==> src/rtl/dynamixel_write_scheduler.sv <==
// dynamixel_write_scheduler
// Shares one dynamixel_sync_write engine between three fixed write slots
// (torque enable, goal velocity, goal position). Requests are latched and
// coalesced per slot; slot 0 wins outright, slots 1 and 2 alternate.
// The engine gives no busy indication, so each packet is followed by a
// hold-off computed from its length, the UART bit period and a guard gap.
//
// state | meaning
// ------+-----------------------------------------------------------
// idle  | waiting for hold-off to expire and any slot to be pending
// issue | one-cycle launch: send/ack high, engine inputs just loaded
// wait  | counting down the packet hold-off, engine inputs held

module dynamixel_write_scheduler #(
    parameter int clocks_per_bit = 1,
    parameter int byte_guard     = 2,
    parameter int gap_cycles     = 16,
    parameter int addr0          = 64,
    parameter int len0           = 1,
    parameter int addr1          = 104,
    parameter int len1           = 4,
    parameter int addr2          = 116,
    parameter int len2           = 4
) (
    input  logic         clock,
    input  logic         reset_n,
    input  logic         req0,
    input  logic         req1,
    input  logic         req2,
    input  logic [127:0] data0,
    input  logic [127:0] data1,
    input  logic [127:0] data2,
    output logic         ack0,
    output logic         ack1,
    output logic         ack2,
    output logic         busy,
    output logic         send,
    output logic [15:0]  address,
    output logic [15:0]  data_len,
    output logic [31:0]  value1,
    output logic [31:0]  value2,
    output logic [31:0]  value3,
    output logic [31:0]  value4
);

    // Clocks spent on one byte on the wire, including the guard allowance.
    localparam int byte_clocks = 10 * clocks_per_bit + byte_guard;

    // Packet hold-offs: a four-servo sync write is 14 + 4*(1+len) bytes.
    localparam logic [23:0] hold0    = 24'((14 + 4 * (1 + len0)) * byte_clocks + gap_cycles);
    localparam logic [23:0] hold1    = 24'((14 + 4 * (1 + len1)) * byte_clocks + gap_cycles);
    localparam logic [23:0] hold2    = 24'((14 + 4 * (1 + len2)) * byte_clocks + gap_cycles);
    localparam logic [23:0] hold_max = 24'((14 + 4 * (1 + 4)) * byte_clocks + gap_cycles);

    typedef enum logic [1:0] {
        s_idle  = 2'd0,
        s_issue = 2'd1,
        s_wait  = 2'd2
    } state_t;

    state_t        state;
    logic [23:0]   holdoff;
    logic [2:0]    pend;
    logic [127:0]  buf0;
    logic [127:0]  buf1;
    logic [127:0]  buf2;
    logic          rr;
    logic [1:0]    slot;

    logic [1:0]    win;
    logic [15:0]   win_addr;
    logic [15:0]   win_len;
    logic [127:0]  win_buf;
    logic [23:0]   hold_sel;
    logic          launch;

    // A launch happens on the edge leaving idle with an expired hold-off.
    assign launch = (state == s_idle) && (holdoff == 24'd0) && (pend != 3'b000);

    assign busy = (state != s_idle) || (holdoff != 24'd0);

    // Arbitration: slot 0 absolute, slots 1/2 round-robin on rr.
    always_comb begin
        win = 2'd2;
        if (pend[0]) begin
            win = 2'd0;
        end else if (pend[1] && pend[2]) begin
            win = rr ? 2'd2 : 2'd1;
        end else if (pend[1]) begin
            win = 2'd1;
        end
    end

    // Select the winning slot's fixed address/length and latched values.
    always_comb begin
        win_addr = 16'(addr0);
        win_len  = 16'(len0);
        win_buf  = buf0;
        case (win)
            2'd1: begin
                win_addr = 16'(addr1);
                win_len  = 16'(len1);
                win_buf  = buf1;
            end
            2'd2: begin
                win_addr = 16'(addr2);
                win_len  = 16'(len2);
                win_buf  = buf2;
            end
            default: ;
        endcase
    end

    // Hold-off for the slot that was just launched.
    always_comb begin
        hold_sel = hold0;
        case (slot)
            2'd1:    hold_sel = hold1;
            2'd2:    hold_sel = hold2;
            default: hold_sel = hold0;
        endcase
    end

    // Pending latches: a request always wins over the clear of a launch,
    // so a re-request during the grant is never lost.
    always_ff @(posedge clock or negedge reset_n) begin
        if (!reset_n) begin
            pend <= 3'b000;
            buf0 <= '0;
            buf1 <= '0;
            buf2 <= '0;
        end else begin
            if (req0) begin
                pend[0] <= 1'b1;
                buf0    <= data0;
            end else if (launch && (win == 2'd0)) begin
                pend[0] <= 1'b0;
            end
            if (req1) begin
                pend[1] <= 1'b1;
                buf1    <= data1;
            end else if (launch && (win == 2'd1)) begin
                pend[1] <= 1'b0;
            end
            if (req2) begin
                pend[2] <= 1'b1;
                buf2    <= data2;
            end else if (launch && (win == 2'd2)) begin
                pend[2] <= 1'b0;
            end
        end
    end

    // Scheduler FSM with registered engine inputs; reset loads the longest
    // hold-off so a packet cut short by reset still drains from the engine.
    always_ff @(posedge clock or negedge reset_n) begin
        if (!reset_n) begin
            state    <= s_idle;
            holdoff  <= hold_max;
            rr       <= 1'b0;
            slot     <= 2'd0;
            send     <= 1'b0;
            ack0     <= 1'b0;
            ack1     <= 1'b0;
            ack2     <= 1'b0;
            address  <= '0;
            data_len <= '0;
            value1   <= '0;
            value2   <= '0;
            value3   <= '0;
            value4   <= '0;
        end else begin
            send <= 1'b0;
            ack0 <= 1'b0;
            ack1 <= 1'b0;
            ack2 <= 1'b0;
            case (state)
                s_idle: begin
                    if (holdoff != 24'd0) begin
                        holdoff <= holdoff - 24'd1;
                    end else if (launch) begin
                        state    <= s_issue;
                        send     <= 1'b1;
                        ack0     <= (win == 2'd0);
                        ack1     <= (win == 2'd1);
                        ack2     <= (win == 2'd2);
                        slot     <= win;
                        address  <= win_addr;
                        data_len <= win_len;
                        value1   <= win_buf[31:0];
                        value2   <= win_buf[63:32];
                        value3   <= win_buf[95:64];
                        value4   <= win_buf[127:96];
                        if (win != 2'd0) begin
                            rr <= ~rr;
                        end
                    end
                end
                s_issue: begin
                    holdoff <= hold_sel;
                    state   <= s_wait;
                end
                s_wait: begin
                    holdoff <= holdoff - 24'd1;
                    if (holdoff == 24'd1) begin
                        state <= s_idle;
                    end
                end
                default: begin
                    state <= s_idle;
                end
            endcase
        end
    end

endmodule

==> config.mk <==
export PLATFORM = ihp-sg13g2
export DESIGN_NAME = dynamixel_write_scheduler
export DESIGN_NICKNAME = d
export VERILOG_FILES = /design/src/rtl/dynamixel_write_scheduler.sv
export SDC_FILE = /design/constraint.sdc
export NUM_CORES = 1
export LEC_CHECK = 0
export CORE_ASPECT_RATIO = 0.5
export CORE_MARGIN = 20
export CORE_UTILIZATION = 55
export DETAILED_ROUTE_END_ITERATION = 6
export DONT_BUFFER_PORTS = 1
export PLACE_DENSITY = 0.76
export SETUP_SLACK_MARGIN = 0.3
export SLEW_MARGIN = 15
export SYNTH_ARGS = -nofsm -noshare
export SYNTH_HDL_FRONTEND = slang
export SYNTH_SLANG_ARGS = --single-unit
==> constraint.sdc <==
create_clock -name clock -period 2.16 [get_ports clock]
set_input_delay 0.324 -clock clock [delete_from_list [all_inputs] [get_ports clock]]
set_output_delay 0.324 -clock clock [all_outputs]
set_load 0.05 [all_outputs]
# Yosys cells after proc, flatten, opt, wreduce, memory -nomap -nowiden
# Cells that the tools add are included.
# word_totals
reg_bits	580
input_bits	389
output_inout_bits	165
word_cells	90
# classes
addsub	1
eq_ne	11
mux	32
n_bitwise	2
n_reduce_logical	24
# ops
cell	n
$pmux 128 s2	1
$pmux 24 s3	1
$eq 24x1->1 const B	1
$logic_not 24->1	1
$mux 24	1
$reduce_bool 24->1	1
$sub 24x1->24 const B	1
$mux 1	18
$mux 2	7
$pmux 6 s2	1
$reduce_bool 2->1	5
$mux 8	1
$eq 2x1->1 const B	3
$eq 2x2->1 const B	3
$logic_and 1x1->1	6
$ne 2x2->1 const B	3
$pmux 2 s3	1
$reduce_and 3->1	2
$reduce_bool 3->1	2
$logic_not 2->1	2
$reduce_and 4->1	1
$reduce_or 2->1	2
$mux 3	1
$ne 2x1->1 const B	1
3 further kinds	4

# Logic depth before layout (Yosys ltp)
# Gate-level depths: netlist of run 1.
# logic_depth
word_depth	7
depth_mapped	10
ltp_nobuf	6

# Worst setup path before layout of run 1
# Ideal clock, no wire load.
# synth_timing
path_kind	reg-to-reg
startpoint	register holdoff[17]
endpoint	register value1[0]
setup_ps	123
arrival_ps	1263
required_time_ps	2037
slack_ps	774
path_stages_with_launch	11
n_path_buf	5
synth_period_minus_slack_ps	1386
path_cell_list	dfrbpq_1 buf_8 nor4_2 and4_1 buf_8 nand4_1 nor2_2 buf_8 buf_16 buf_16 mux2_1
# synth_via
elab_chain_cells	4
elab_cells_between_ends	6
cone_classes	bitwise: 1; reduce/logical: 5
# synth_rtl
item	line	source
from (decl)	62	logic [23:0] holdoff;
from (signal assigned)	159	holdoff <= hold_max;
from (signal assigned)	180	holdoff <= holdoff - 24'd1;
from (signal assigned)	200	holdoff <= hold_sel;
$logic_not 24->1	78	assign launch = (state == s_idle) && (holdoff == 24'd0) && (pend != 3'b000);
$logic_and 1x1->1 (2 in a row)	78	
$reduce_and 3->1 (no source line) *	--	
to (signal assigned)	190	value1 <= win_buf[31:0];
to (decl)	40	output logic [31:0] value1,
# Mark *: on every way between the ends. The rest lies on a longest branch, timed or not.
# A chain may end at the register's enable or synchronous reset.

# Worst setup path after layout of run 1
# layout_timing
startpoint	register holdoff[16]
endpoint	register value4[11]
# layout_via
elab_chain_cells	4
elab_cells_between_ends	6
cone_classes	bitwise: 1; reduce/logical: 5
# layout_rtl
item	line	source
$logic_not 24->1	78	
$logic_and 1x1->1 (2 in a row)	78	
$reduce_and 3->1 (no source line) *	--	
to (signal assigned)	193	value4 <= win_buf[127:96];
to (decl)	43	output logic [31:0] value4
# Marks and branches as above.

==> out/metrics.yaml, run 1 <==
cts_sinks: 551
rr_worst_depth: 7
ctsHtreeMaxLevel: 4
slew_violations: 0
power.internal_w: 0.0216
initial_core_util_pct: 56.3
rows: 52
finalCritPeriodShare_pct: 81.5
die_w_um: 442
max-slew-margin-rel_pct: 36.4
vdd_drop_max_mv: 6.50
tns_ps: 0
cts_tree: "built"
cts_setup_buffers: 0
final_cells: 1702
cts_buffers: 86
gr-total-overflow: 0
p_sw_w: 0.00366
cellLeakagePower_nw: 2370
crit_required_ps: 2360
antenna_found_initial: 0
cts_hold_buf: 0
combPwrFrac_pct: 3.8
core_sq_um: 78900
netlist.area_leader.share_pct: 60.8
hold_viol: 0
worstPathMaxFanout: 8
ios: 554
swShare_pct: 14.5
grt_max_degree: 552
ys.flop_type: "dfrbpq_1"
worst_pin_slew_ps: 1600
wl_metal2_um: 53400
route.metal3.wl_um: 31800
worst_slack_ps: 400
fin_worst_skew_ps: 13.8
outcome: "complete, but fails checks"
dpl.hpwl_um: 63300
place_inst: 1603
clk_latency_ps: 320
seqPwrFrac_pct: 58.1
grt_pass1_vias: 14200
synthCells: 1639
yosys_warnings: 1
arrival_ps: 1960
fillerInstances: 3383
rsz0062_at_grt: "yes"
vias: 13200
drt-initial-drc-count: 939
fin_crit_ps: 1760
routabilityCongestion: 0.540
synthesis.area_sq_um: 44400
n_antenna_cell: 0
syn_area_per_cell_sq_um: 27.1
p_per_area_nw_per_um2: 525
p_clk_share_pct: 38.1
wl_per_cell_um: 51.3
grtUsageTotal_pct: 10.2
final_cell_area_sq_um: 48000
cts_root_buf: "buf_16"
hold_class: "in -> async"
dr_wl_metal4_um: 2150
endpoint_kind: "flop"
cts_buffer_depth: 3
route.detailed.drc: 0
wirelength_um: 87300
drv_cap: 0
dp_slack_ps: 361
final_cell_mix: "mux2_1 (774), dfrbpq_1 (551), buf_16 (98)"
grt_pass1_wl_um: 124000
r2r-end: "value4[11]"
violations: "max-fanout violations"
fmax_mhz: 568
place_area_sq_um: 43600
r2r_slack_ps: 400
finalPower_w: 0.0252
die-area_sq_um: 106000
setup_viol: 0
synth_largest_area_cell: "dfrbpq_1"
clkTransAtPathRegs_ps: 20
die_h_um: 241
synthDistinctLibCells: 37
critPathLaunchType: "flop"
seq_area_frac_synth_pct: 60.8
ant_nets: 0
port_buffers: 0
via_per_inst: 7.78
synth_area_leaders: "dfrbpq_1 (61%), mux2_1 (32%), buf_1 (1.7%), buf_16 (1.1%), buf_8 (0.48%)"
crit_type: "reg -> reg"
drive_gt1_share_pct: 7.76
r2r-start: "holdoff[16]"
final_nets: 2081
num_tap_cells: 0
fanout_violations: 2
synth.ff_latch_count: 551
detailedRoute.firstPassIterationCount: 4
area_growth_pct: 8.20
final_common_cell: "mux2_1"
-- critical path: stages (launching register included) --
cell	delay, ps
dfrbpq_1	210
nor4_2	210
and4_2	260
nand4_1	130
nor2_2	160
buf_2	210
buf_1	240
mux2_1	210
-- worst max-delay path by stage --
stage | from | slack [ps] | endpoint
floorplan | holdoff[17] | 770 | value1[0]
global placement | holdoff[16] | 430 | value4[9]
detailed placement | reset_n | 360 | buf0[46]
CTS | holdoff[3] | 300 | busy
global route | holdoff[3] | 260 | busy
finish | holdoff[16] | 400 | value4[11]
-- state kept, by name, indices dropped and copies added, names as in the netlist, 24 cells and up --
register and count:
buf0 128, buf1 128, buf2 128, holdoff 24
value1 32, value2 32, value3 32, value4 32
-- cell families (layout without fill, tap and decap cells) --
kind of cell              after synthesis  in the layout  synth area share, %
AOI/OAI and AO/OA                      47             47                 1.11
muxes                                 774            774                 31.6
buffers and inverters                 160            199                 3.98
xor gates and xnor gates                2              2               0.0654
other                                   1             25               0.0164
DFF                                   551            551                 60.8
and+or+nand+nor                       104            104                 2.38
-- per-layer routing --
metal / up-vias / part of all wire, % / GRT usage [%]
Metal4: 2 / 2.5 / 0.222
Metal5: - / 0.021 / 0
Metal1: 6365 / - / -
Metal2: 6593 / 61 / 28.9
Metal3: 282 / 36 / 13.5
-- power groups by stage --
stage,combinational (W),clock [W],sequential (W)
4_1_cts,0.000847,0.00967,0.0147
5_1_grt,0.00104,0.0100,0.0147
3_5_place_dp,0.000835,0,0.0148
6_report,0.000952,0.00961,0.0147
2_1_floorplan,0.000837,0,0.0147
3_3_place_gp,0.000821,0,0.0147
-- area by class of cell --
class	instances	area [sq um]	share of cell area, %
Inverter	17	98.0	0.204
Sequential cell	551	27000	56.2
Clock inverter	1	5.44	0.0113
Clock buffer	97	4400	9.16
Multi-Input combinational cell	927	15600	32.5
Timing Repair Buffer	84	724	1.51
Tie cell	25	181	0.378
-- cells in the mapped netlist (5+ instances only) --
cell type	count
nor2b_1	5
nor4_2	5
o21ai_1	21
buf_4	6
mux2_1	774
and2_1	6
nand2b_1	5
inv_1	16
a21oi_1	7
buf_8	9
dfrbpq_1	551
buf_1	106
nand3_1	13
nor4_1	6
buf_2	11
a21o_1	13
buf_16	11
nand2_1	10
nor2_1	20
nor3_1	6
-- through the flow --
step	utilization, %	hold WS [ps]
2_1_floorplan	-	261
3_3_place_gp	55.2	278
3_5_place_dp	55.2	278
4_1_cts	60.8	49.7
5_1_grt	60.9	50.7
6_report	60.9	107
-- timing repair --
action                     in CTS  in global routing
setup endpoints to repair       1                342
resized for setup               1                  7
cloned                          0                  0
Note: power is estimated with default switching activity, not from simulation.
==> inputs of run 2 (changes only) <==
==> constraint.sdc (replaced) <==
create_clock -name clock -period 1.85 [get_ports clock]
set_input_delay 0.2775 -clock clock [delete_from_list [all_inputs] [get_ports clock]]
set_output_delay 0.2775 -clock clock [all_outputs]
set_load 0.05 [all_outputs]
==> run 2 against run 1 <==
Against the previous run: the flow still finishes with violations (max-fanout violations); clock power grew 18%; fmax increased by 15%; wire length increased by 1.9%; global-route usage hardly changed; via count is 1.7% higher; clock skew is 3.6 ps lower; highest routed layer unchanged; setup slack got worse by 82 ps; die area stayed put; clock-buffer cell count is the same; sequential cell count is the same; core utilization increased by 0.87 points.
==> out/metrics.yaml, run 2 (synthesis results as in run 1) <==
outcome: "complete, but fails checks"  # unchanged
violations: "max-fanout violations"  # unchanged
tns_ps: 0  # unchanged
gr-usage-metal3_pct: 13.6  # was 13.5%
cts_hold_buf: 0  # unchanged
endpoint_kind: "flop"  # unchanged
initial_core_util_pct: 56.3  # unchanged
largest_registers: "buf0: 128 flops, buf1: 128 flops, buf2: 128 flops"  # unchanged
grtUsagemetal2_pct: 28.9  # about the same
grt_max_degree: 552  # unchanged
slowest_delay_ps: 220  # was 260 ps
fmax_mhz: 653  # was 568 MHz
grt_pass1_wl_um: 124000  # about the same
final_cells: 1732  # was 1,702
place_inst: 1610  # was 1,603
dr_wl_metal4_um: 3020  # was 2150 um
drv_cap: 0  # unchanged
cts_buffers: 86  # unchanged
fin_worst_skew_ps: 10.2  # was 13.8 ps
grt_pass1_vias: 14200  # about the same
fin_crit_ps: 1530  # was 1760 ps
grtUsageTotal_pct: 10.3  # was 10.2%
core_sq_um: 78900  # unchanged
ios: 554  # unchanged
route.metal3.wl_um: 32300  # was 31,800 um
n_antenna_cell: 0  # unchanged
ant_nets: 0  # unchanged
worstPathMaxFanout: 8  # unchanged
hold_class: "in -> async"  # unchanged
hold_viol: 0  # unchanged
via_per_inst: 7.77  # was 7.78
critPathLaunchType: "flop"  # unchanged
final_cell_mix: "mux2_1 (774), dfrbpq_1 (539), buf_16 (101)"  # was mux2_1 (774), dfrbpq_1 (551), buf_16 (98)
setup_viol: 0  # unchanged
rsz0062_at_grt: "yes"  # unchanged
crit_path_top_delay_cell: "and4_1"  # was and4_2
route.detailed.drc: 0  # unchanged
rows: 52  # unchanged
dpl.hpwl_um: 63000  # was 63,300 um
gr-usage-metal4_pct: 0.373  # was 0.222%
slew_violations: 0  # unchanged
max-slew-margin-rel_pct: 69.2  # was 36.4%
die_h_um: 241  # unchanged
hold_slack_ps: 66.8  # was 107 ps
port_buffers: 0  # unchanged
wl_per_cell_um: 51.4  # was 51.3 um
clkTransAtPathRegs_ps: 30  # was 20 ps
busiest_layer: "Metal2"  # unchanged
crit_required_ps: 2060  # was 2360 ps
routabilityCongestion: 0.545  # was 0.540
finalPower_w: 0.0295  # was 0.0252 W
wl_metal2_um: 53600  # was 53,400 um
area_growth_pct: 9.74  # was 8.20%
path_common_cell: "buf_1"
ctsHtreeMaxLevel: 4  # unchanged
final_nets: 2111  # was 2,081
crit_type: "reg -> reg"  # unchanged
final_common_cell: "mux2_1"  # unchanged
vias: 13500  # was 13,200
cp_cell_sequence: "and2_2 -> and4_1 -> buf_8 -> and3_2 -> buf_1 -> buf_4 -> buf_1 -> nor4_1 -> a21o_1"  # was nor4_2 -> and4_2 -> nand4_1 -> nor2_2 -> buf_2 -> buf_1 -> mux2_1
final_core_util_pct: 61.8  # was 60.9%
cts_root_buf: "buf_16"  # unchanged
antenna_found_initial: 0  # unchanged
arrival_ps: 1740  # was 1960 ps
worst_pin_slew_ps: 772  # was 1600 ps
cts_buffer_depth: 3  # unchanged
num_tap_cells: 0  # unchanged
cellLeakagePower_nw: 2350  # was 2370 nW
drt-initial-drc-count: 836  # was 939
die-area_sq_um: 106000  # unchanged
finalCritPeriodShare_pct: 82.8  # was 81.5%
p_per_area_nw_per_um2: 606  # was 525 nW/um^2
detailedRoute.firstPassIterationCount: 4  # unchanged
die_w_um: 442  # unchanged
wirelength_um: 88900  # was 87,300 um
gr-total-overflow: 0  # unchanged
cts_tree: "built"  # unchanged
clk_latency_ps: 320  # about the same
fanout_violations: 4  # was 2
cts_sinks: 551  # unchanged
drive_gt1_share_pct: 10.6  # was 7.76%
vdd_drop_max_mv: 10.7  # was 6.50 mV
-- run 2: metrics by stage --
| step | area [sq um] | setup slack, ps |
|---|---|---|
| after floorplan | 44600 | 464 |
| after global placement | 43700 | 217 |
| after detailed placement | 43700 | 103 |
| after CTS | 48200 | 289 |
| after global routing | 48700 | 243 |
| final | 48700 | 318 |
-- run 2: per-layer routing --
| layer | part of all wire (%) | up-vias |
|---|---|---|
| Metal1 | - | 6431 |
| Metal2 | 60 | 6703 |
| Metal3 | 36 | 326 |
| Metal4 | 3.4 | 6 |
| Metal5 | 0.012 | - |
-- run 2: layout make-up --
| cell class | count | area [sq um] |
|---|---|---|
| Clock inverter | 1 | 5.44 |
| Clock buffer | 97 | 4400 |
| Fill cell | 3327 | 30200 |
| Multi-Input combinational cell | 927 | 15600 |
| Inverter | 17 | 105 |
| Timing Repair Buffer | 114 | 1370 |
| Sequential cell | 551 | 27000 |
| Tie cell | 25 | 181 |
-- run 2: timing repair --
item	in CTS	in global routing
pin swaps	4	8
setup endpoints to repair	120	511
gates cloned	0	2
gates resized for setup	10	58
setup buffers	5	16
-- run 2: worst paths after layout --
path / startpoint / end / slack, ps / cells after the start
max in group asynchronous: reset_n / buf2[72] / 920 / 1
worst min-delay path: reset_n / buf2[114] / 70 / 0
worst max register to register: holdoff[7] / holdoff[20] / 320 / 9
min in group clock: data2[44] / buf2[44] / 80 / 1
worst min register to register: rr / rr / 310 / 1
worst max-delay path: holdoff[7] / holdoff[20] / 320 / 9
-- run 2: worst max-delay path: cells and delay by family (launching register included) --
kind / cells / cell delay, ps
buffers and inverters: 4 / 520
AOI/OAI and AO/OA: 1 / 110
and+or+nand+nor: 4 / 610
DFF: 1 / 180
-- run 2: power breakdown --
part / internal, W / switching, W
clock: 0.00761 / 0.00368
combinational: 0.000734 / 0.000380
sequential: 0.0168 / 0.000276
